--- config.mk ---
export PLATFORM = ihp-sg13g2
export DESIGN_NAME = wave_meter
export DESIGN_NICKNAME = d
export VERILOG_FILES = /design/src/rtl/wave_meter_pkg.sv /design/src/rtl/us_tick_gen.sv /design/src/rtl/wave_meter.sv
export SDC_FILE = /design/constraint.sdc
export NUM_CORES = 1
export LEC_CHECK = 0
export BUFFER_PORTS_ARGS = -buffer_cell sg13g2_buf_2
export CORE_UTILIZATION = 51
export DETAILED_ROUTE_END_ITERATION = 10
export PLACE_DENSITY_LB_ADDON = 0.08
export SETUP_SLACK_MARGIN = 0.02
export SLEW_MARGIN = 40
export SYNTH_ARGS = -nofsm -noshare
export SYNTH_HDL_FRONTEND = slang
export SYNTH_HIERARCHICAL = 1
export SYNTH_SLANG_ARGS = --single-unit
--- constraint.sdc ---
create_clock -name clk -period 1.2 [get_ports clk]
set_clock_uncertainty 0.1 [all_clocks]
set_input_delay 0.24 -clock clk [delete_from_list [all_inputs] [get_ports clk]]
set_output_delay 0.24 -clock clk [all_outputs]
set_load 0.02 [all_outputs]
--- src/rtl/wave_meter_pkg.sv ---
// Shared types and default sizing for the wave_meter receive path.
package wave_meter_pkg;

  typedef enum logic [1:0] {
    IDLE = 2'd0,
    HIGH = 2'd1,
    LOW  = 2'd2
  } state_e;

  localparam int CLK_PER_US_DEF = 12;
  localparam int W_DEF          = 8;

endpackage

--- src/rtl/us_tick_gen.sv ---
// Microsecond prescaler: one-cycle tick every CLK_PER_US clocks, restartable via clr.
module us_tick_gen
  import wave_meter_pkg::*;
#(
  parameter int CLK_PER_US = CLK_PER_US_DEF
) (
  input  logic clk,
  input  logic reset,
  input  logic clr,
  output logic tick
);

  localparam int CW = (CLK_PER_US > 2) ? $clog2(CLK_PER_US) : 1;
  localparam logic [CW-1:0] CNT_LAST = CW'(CLK_PER_US - 1);

  logic [CW-1:0] cnt_q, cnt_d;

  assign tick = (cnt_q == CNT_LAST);

  always_comb begin
    cnt_d = cnt_q + 1'b1;
    if (clr || tick) cnt_d = '0;
  end

  always_ff @(posedge clk or negedge reset) begin
    if (!reset) cnt_q <= '0;
    else        cnt_q <= cnt_d;
  end

endmodule

--- src/rtl/wave_meter.sv ---
// Measures high/low widths of a square wave in whole microseconds, one report per period.
// Optional idle timeout (stuck flag) is built when WAVE_METER_TIMEOUT_EN is defined.
module wave_meter
  import wave_meter_pkg::*;
#(
  parameter int CLK_PER_US = CLK_PER_US_DEF,
  parameter int W          = W_DEF,
  parameter int TIMEOUT_US = 200
) (
  input  logic         clk,
  input  logic         reset,
  input  logic         wave_in,
  output logic [W-1:0] on_us,
  output logic [W-1:0] off_us,
  output logic         valid,
  output logic         sat,
  output logic         stuck
);

  if (CLK_PER_US < 2 || TIMEOUT_US < 1) begin : g_param_check
    $error("wave_meter: CLK_PER_US must be >= 2 and TIMEOUT_US >= 1");
  end

  logic         rst_meta_q, rst_n_q;
  logic         sync1_q, sync2_q, prev_q;
  logic [1:0]   prime_q;
  logic         primed, edge_any, rise, fall, pre_edge, tick;
  state_e       state_q, state_d;
  logic [W-1:0] dur_q, dur_d, on_hold_q, on_hold_d;
  logic [W-1:0] on_q, on_d, off_q, off_d;
  logic         sat_pend_q, sat_pend_d, sat_q, sat_d, valid_q, valid_d;

  always_ff @(posedge clk or negedge reset) begin
    if (!reset) begin
      rst_meta_q <= 1'b0;
      rst_n_q    <= 1'b0;
    end else begin
      rst_meta_q <= 1'b1;
      rst_n_q    <= rst_meta_q;
    end
  end

  // Edges are masked until the synchroniser holds real pin samples, so a pin
  // that is already high when reset releases does not fake a rising edge.
  always_ff @(posedge clk or negedge rst_n_q) begin
    if (!rst_n_q) begin
      sync1_q <= 1'b0;
      sync2_q <= 1'b0;
      prev_q  <= 1'b0;
      prime_q <= 2'd0;
    end else begin
      sync1_q <= wave_in;
      sync2_q <= sync1_q;
      prev_q  <= sync2_q;
      if (!primed) prime_q <= prime_q + 2'd1;
    end
  end

  assign primed   = (prime_q == 2'd3);
  assign edge_any = primed && (sync2_q != prev_q);
  assign rise     = edge_any && sync2_q;
  assign fall     = edge_any && !sync2_q;
  // Clearing the prescaler one cycle ahead puts count 0 on the edge cycle,
  // so an exact n-us width collects exactly n ticks before the next edge.
  assign pre_edge = sync1_q ^ sync2_q;

  us_tick_gen #(.CLK_PER_US(CLK_PER_US)) u_tick (
    .clk   (clk),
    .reset (rst_n_q),
    .clr   (pre_edge),
    .tick  (tick)
  );

`ifdef WAVE_METER_TIMEOUT_EN
  localparam int IW = (TIMEOUT_US > 1) ? $clog2(TIMEOUT_US + 1) : 1;
  localparam logic [IW-1:0] TO_LAST = IW'(TIMEOUT_US - 1);
  logic [IW-1:0] idle_q, idle_d;
  logic          stuck_q, stuck_d;
`endif

  always_comb begin
    state_d    = state_q;
    dur_d      = dur_q;
    on_hold_d  = on_hold_q;
    sat_pend_d = sat_pend_q;
    on_d       = on_q;
    off_d      = off_q;
    sat_d      = sat_q;
    valid_d    = 1'b0;
`ifdef WAVE_METER_TIMEOUT_EN
    idle_d     = idle_q;
    stuck_d    = stuck_q;
`endif

    if (edge_any) begin
      dur_d = '0;
    end else if (tick) begin
      if (dur_q == '1) sat_pend_d = 1'b1;
      else             dur_d      = dur_q + 1'b1;
    end

    case (state_q)
      IDLE: begin
        if (rise) begin
          sat_pend_d = 1'b0;
          state_d    = HIGH;
        end
      end
      HIGH: begin
        if (fall) begin
          on_hold_d = dur_q;
          state_d   = LOW;
        end
      end
      LOW: begin
        if (rise) begin
          on_d       = on_hold_q;
          off_d      = dur_q;
          sat_d      = sat_pend_q;
          valid_d    = 1'b1;
          sat_pend_d = 1'b0;
          state_d    = HIGH;
        end
      end
      default: state_d = IDLE;
    endcase

`ifdef WAVE_METER_TIMEOUT_EN
    if (edge_any) begin
      idle_d  = '0;
      stuck_d = 1'b0;
    end else if (tick && !stuck_q) begin
      idle_d = idle_q + 1'b1;
      if (idle_q == TO_LAST) begin
        stuck_d = 1'b1;
        state_d = IDLE;
      end
    end
`endif
  end

  always_ff @(posedge clk or negedge rst_n_q) begin
    if (!rst_n_q) begin
      state_q    <= IDLE;
      dur_q      <= '0;
      on_hold_q  <= '0;
      sat_pend_q <= 1'b0;
      on_q       <= '0;
      off_q      <= '0;
      sat_q      <= 1'b0;
      valid_q    <= 1'b0;
`ifdef WAVE_METER_TIMEOUT_EN
      idle_q     <= '0;
      stuck_q    <= 1'b0;
`endif
    end else begin
      state_q    <= state_d;
      dur_q      <= dur_d;
      on_hold_q  <= on_hold_d;
      sat_pend_q <= sat_pend_d;
      on_q       <= on_d;
      off_q      <= off_d;
      sat_q      <= sat_d;
      valid_q    <= valid_d;
`ifdef WAVE_METER_TIMEOUT_EN
      idle_q     <= idle_d;
      stuck_q    <= stuck_d;
`endif
    end
  end

  assign on_us  = on_q;
  assign off_us = off_q;
  assign valid  = valid_q;
  assign sat    = sat_q;
`ifdef WAVE_METER_TIMEOUT_EN
  assign stuck  = stuck_q;
`else
  assign stuck  = 1'b0;
`endif

endmodule

==> impl_metrics.tcl, run 1 <==
set metrics [dict create \
    syn_to_final_growth_pct 15.0 \
    timing.fmax_ghz 0.891 \
    cts-htree-levels 3 \
    via_per_inst 6.07 \
    tapCellCount 0 \
    mostFrequentLayoutCells "dfrbpq_1 (45), buf_2 (28), mux2_1 (27)" \
    start_util_pct 54.1 \
    slew_violations 0 \
    crit_fanout 8 \
    r2r-start "prev_q" \
    ys_ff_latch 48 \
    ant_nets 0 \
    hold_class "in -> async" \
    clkSlewWorstSetupHoldPaths_ns 0.05 \
    syn_area_sq_um 3570 \
    routedWlPerCell_um 24.5 \
    crit_type "reg -> reg" \
    syn_inst 150 \
    drive_above_1_share_pct 24.9 \
    drtIter0Drc 34 \
    first_pass_iters 4 \
    holdWs_ns 0.0833 \
    endpoint_kind "flip-flop" \
    grtUsageTotal_pct 5.36 \
    clockBufferDepth 2 \
    yosysWarnings 4 \
    min_period_ns 1.12 \
    die_area_sq_um 14100 \
    place_hpwl_mm 3.66 \
    rsz0062_at_grt "true" \
    clk_latency_ns 0.23 \
    intPower_mw 2.65 \
    final_common_cell "dfrbpq_1" \
    coreArea_sq_um 6590 \
    die_h_um 119 \
    gp_congestion 0.455 \
    pwr-share-seq_pct 71.8 \
    sw_frac_of_total_pct 15.4 \
    dp.cells 186 \
    grt_start_max_net_pins 9 \
    syn_avg_cell_area_sq_um 23.8 \
    antenna_found_initial 0 \
    status "finished, final reports clean" \
    timing.final.crit_share_pct 93.5 \
    start_kind "flip-flop" \
    clock-sinks 48 \
    setup_viol 0 \
    root_buffer "buf_4" \
    ys_types 26 \
    leakage_nw 181 \
    wl_metal2_mm 2.68 \
    irDropWorstVdd_uv 4710 \
    drv_cap 0 \
    power.switching_mw 0.482 \
    drt_wl_total_mm 5.02 \
    nNetsFinal 203 \
    clkPwrFrac_pct 21.7 \
    final_cells 205 \
    drc 0 \
    ios 22 \
    grt_pass1_wl_mm 8.09 \
    diodes 0 \
    drv_fanout 0 \
    row_count 21 \
    slew_headroom_pct 91.6 \
    p_comb_share_pct 6.4 \
    critPathRequiredTime_ns 1.21 \
    worst_pin_slew_ns 0.209 \
    dr_wl_metal3_mm 2.24 \
    syn_nets 153 \
    crit_arrival_ns 1.13 \
    cts_tree "done" \
    crit_path_start "prev_q" \
    hold_violations 0 \
    grt.overflow.total 0 \
    route.metal4.wl_um 95 \
    vias 1245 \
    place.port_buffers 20 \
    powerDensity_nw_per_um2 764 \
    grt_pass1_vias 1331 \
    die_w_um 119 \
    cts_buffers 9 \
    seq_area_frac_synth_pct 65.9 \
]
==> cell families after synthesis <==
| family | share of synthesized area, % |
|---|---|
| DFF | 65.9 |
| AOI/OAI and AO/OA | 3.56 |
| muxes | 13.7 |
| buffers and inverters | 2.39 |
| xor gates and xnor gates | 2.03 |
| and+or+nand+nor | 12.0 |
| other | 0.407 |
==> flip-flops by register name (all words and copies together) (netlist names) <==
| register | flops |
|---|---|
| sat_pend_q | 1 |
| on_hold_q | 8 |
| valid | 1 |
| off_us | 8 |
| prime_q | 2 |
| u_tick/cnt_q | 4 |
| dur_q | 8 |
| sync1_q | 1 |
| prev_q | 1 |
| on_us | 8 |
| sat | 1 |
| sync2_q | 1 |
| rst_meta_q | 1 |
| state_q | 2 |
| rst_n_q | 1 |
==> metrics by stage <==
stage,utilization (%),cell area [sq um],setup WS [ns],total power [mW],TNS (ns)
final,62.2,4100,0.0782,3.13,0
after global routing,62.2,4100,-0.00572,3.24,-0.0129
after global placement,58.5,3860,0.0396,2.46,0
after floorplan,-,3580,0.0229,2.43,0
after detailed placement,58.5,3860,0.0294,2.48,0
after CTS,61.6,4060,0.0439,3.15,0
==> timing repair <==
item	4_1_cts	5_1_grt
setup endpoints to repair	1	18
pin swaps	0	3
gates resized for setup	1	5
hold endpoints to repair	1	0
setup buffers	0	2
hold buffers	1	0
==> cell type report <==
type / instances / area, sq um
clock buffer: 16 / 181
sequential: 48 / 2360
fill: 313 / 2490
inverter: 5 / 30.8
tie: 2 / 14.5
timing repair buffer: 42 / 379
multi-input combinational: 92 / 1140
==> Yosys cell counts <==
library cell / instances / area, sq um
mux2_1: 27 / 490
inv_2: 2 / 14.5
nand2_1: 5 / 36.3
dfrbpq_1: 48 / 2350
nor3_1: 6 / 54.4
inv_1: 3 / 16.3
nand4_1: 3 / 32.7
or2_1: 1 / 9.07
nor3_2: 1 / 16.3
xor2_1: 3 / 43.5
nor2_1: 13 / 94.3
and2_1: 2 / 18.1
a21oi_1: 4 / 36.3
nand2_2: 2 / 21.8
tiehi: 1 / 7.26
o21ai_1: 10 / 90.7
nor4_2: 1 / 21.8
or3_1: 2 / 25.4
buf_8: 2 / 47.2
and4_1: 1 / 14.5
nor2b_1: 6 / 54.4
xnor2_1: 2 / 29.0
tielo: 1 / 7.26
nand3_1: 1 / 9.07
nand2b_1: 2 / 18.1
buf_1: 1 / 7.26
==> per-layer routing <==
metal   vias to the layer above  track usage (%)  part of all wire [%]
Metal1                      660                -                     -
Metal4                        0                0                   1.9
Metal3                       18             8.19                    45
Metal5                        -                0                     0
Metal2                      567             14.0                    53
==> power groups by stage <==
stage | Combinational (mW) | Sequential, mW | Clock (mW)
after floorplan | 0.144 | 2.28 | 0
after global placement | 0.190 | 2.27 | 0
after detailed placement | 0.200 | 2.28 | 0
after CTS | 0.202 | 2.25 | 0.703
after global routing | 0.221 | 2.25 | 0.771
final | 0.202 | 2.25 | 0.681
==> final timing paths <==
| path | end | slack [ns] | cells past startpoint |
|---|---|---|---|
| max | on_us[4] | 0.08 | 5 |
| min | rst_n_q | 0.08 | 1 |
| max reg2reg | on_us[4] | 0.08 | 5 |
| min reg2reg | rst_n_q | 0.10 | 0 |
| max in group asynchronous | on_us[4] | 0.40 | 2 |
| min in group clk | rst_n_q | 0.10 | 0 |
==> critical path, cell delays in order, from the launching register on <==
cell and delay (ns):
dfrbpq_1 0.19, inv_2 0.04, nand4_1 0.15, nor3_2 0.18, buf_4 0.18, mux2_1 0.17
Power figures use the tool's default switching activity.
==> inputs of run 2 (changes only) <==
- CORE_UTILIZATION: 51 -> 53
- CTS_BUF_LIST: default -> sg13g2_buf_2 sg13g2_buf_4 sg13g2_buf_8
==> run 2 against run 1 <==
  * Via count stayed put
  * Sequential share of layout area shrank 1.2 points
  * Design area is 2.1% higher
  * Hold slack better by 0.0038 ns
  * Routed wire length grew 2.1%
  * Non-clock buffer count up 7
  * Largest cell class unchanged
==> impl_metrics.tcl, run 2 (synthesis gave the netlist of run 1 again) <==
set metrics [dict create \
    row_count 21 \
    routedWlPerCell_um 24.2 \
    timing.final.crit_share_pct 97.3 \
    crit_arrival_ns 1.18 \
    mostFrequentLayoutCells "dfrbpq_1 (44), buf_2 (30), mux2_1 (27)" \
    sw_frac_of_total_pct 15.2 \
    min_period_ns 1.17 \
    crit_type "reg -> reg" \
    slew_headroom_pct 90.4 \
    antenna_found_initial 0 \
    start_util_pct 55.1 \
    powerDensity_nw_per_um2 764 \
    start_kind "flip-flop" \
    cts_buffers 9 \
    final_common_cell "dfrbpq_1" \
    place_hpwl_mm 3.74 \
    status "finished, final reports clean" \
    power.switching_mw 0.485 \
    coreArea_sq_um 6480 \
    slew_violations 0 \
    multiInputGateArea_sq_um 1140 \
    timing.fmax_ghz 0.857 \
    clkPwrFrac_pct 22.7 \
    drv_fanout 0 \
    die_area_sq_um 13700 \
    clk_latency_ns 0.22 \
    ff_latch_area_sq_um 2360 \
    fill_cells 307 \
    first_pass_iters 4 \
    hold_class "in -> async" \
    syn_to_final_growth_pct 17.4 \
    drv_cap 0 \
    gp_congestion 0.457 \
    clkSlewWorstSetupHoldPaths_ns 0.05 \
    ios 22 \
    ant_nets 0 \
    root_buffer "buf_4" \
    grt.overflow.total 0 \
    crit_fanout 4 \
    drtIter0Drc 41 \
    finalPower_mw 3.20 \
    die_w_um 117 \
    tapCellCount 0 \
    vias 1245 \
    grtUsageTotal_pct 5.47 \
    grt_start_max_net_pins 9 \
    critPathRequiredTime_ns 1.21 \
    drt_wl_total_mm 5.13 \
    nNetsFinal 210 \
    drc 0 \
    intPower_mw 2.71 \
    worst_pin_slew_ns 0.241 \
    place.port_buffers 20 \
    leakage_nw 169 \
    clock-sinks 48 \
    fin_tns_setup_ns 0 \
    die_h_um 117 \
    via_per_inst 5.87 \
    clockBufferDepth 2 \
    hold_violations 0 \
    setup_viol 0 \
    irDropWorstVdd_uv 7650 \
    diodes 0 \
    grt_pass1_wl_mm 8.45 \
    rsz0062_at_grt "true" \
    endpoint_kind "flip-flop" \
    cts_tree "done" \
    p_comb_share_pct 7.0 \
    cts-htree-levels 3 \
    drive_above_1_share_pct 26.4 \
    grt_pass1_vias 1315 \
    pwr-share-seq_pct 70.3 \
]
==> run 2: layer usage <==
metal	vias up	track usage (%)	wire length [um]
Metal5	-	0	0
Metal2	570	14.3	3030
Metal3	4	8.34	2090
Metal1	671	-	-
Metal4	0	0	5
==> run 2: worst paths after layout <==
path	from	to	cells past startpoint	slack (ns)
max	u_tick/cnt_q[1]	dur_q[5]	6	0.03
min	reset	rst_meta_q	1	0.09
max reg2reg	u_tick/cnt_q[1]	dur_q[5]	6	0.03
min reg2reg	rst_meta_q	rst_n_q	0	0.10
max in group asynchronous	rst_n_q	on_hold_q[7]	2	0.36
min in group clk	rst_meta_q	rst_n_q	0	0.10
==> run 2: power by group through the flow <==
stage | combinational, mW | clock (mW) | sequential (mW)
floorplan | 0.144 | 0 | 2.28
global placement | 0.199 | 0 | 2.27
detailed placement | 0.208 | 0 | 2.28
CTS | 0.212 | 0.744 | 2.25
global route | 0.242 | 0.803 | 2.25
finish | 0.225 | 0.725 | 2.25
==> run 2: worst max-delay path, stage by stage (launching register included) <==
cell      delay, ns
dfrbpq_2       0.20
nand2_2        0.08
nor3_2         0.11
nand3_1        0.15
nor3_2         0.16
mux2_1         0.19
nor2b_1        0.07
==> run 2: cell type report <==
type | instances | share of cell area, %
flip-flops and latches | 48 | 56.3
multi-input cells | 92 | 27.3
repair buffers | 49 | 10.7
clock buffers | 16 | 4.64
inverters | 5 | 0.737
tie cells | 2 | 0.347
==> run 2: timing repair <==
| action | 4_1_cts | 5_1_grt |
|---|---|---|
| resized for setup | 2 | 4 |
| setup buffers | 0 | 8 |
| endpoints found under the setup margin | 4 | 19 |
| hold endpoints to repair | 1 | 0 |
| pin swaps | 0 | 7 |
| hold buffers | 1 | 0 |
==> run 2: per-stage QoR <==
stage | instance area [sq um] | utilization, % | cells | hold slack [ns] | setup WS [ns]
2_1_floorplan | 3580 | - | 150 | 0.0836 | 0.0229
3_3_place_gp | 3890 | 60.1 | 187 | 0.0890 | 0.0532
3_5_place_dp | 3890 | 60.1 | 187 | 0.0887 | -0.0297
4_1_cts | 4120 | 63.6 | 204 | 0.0785 | 0.0425
5_1_grt | 4190 | 64.6 | 212 | 0.0659 | -0.0276
6_report | 4190 | 64.6 | 212 | 0.0871 | 0.0330
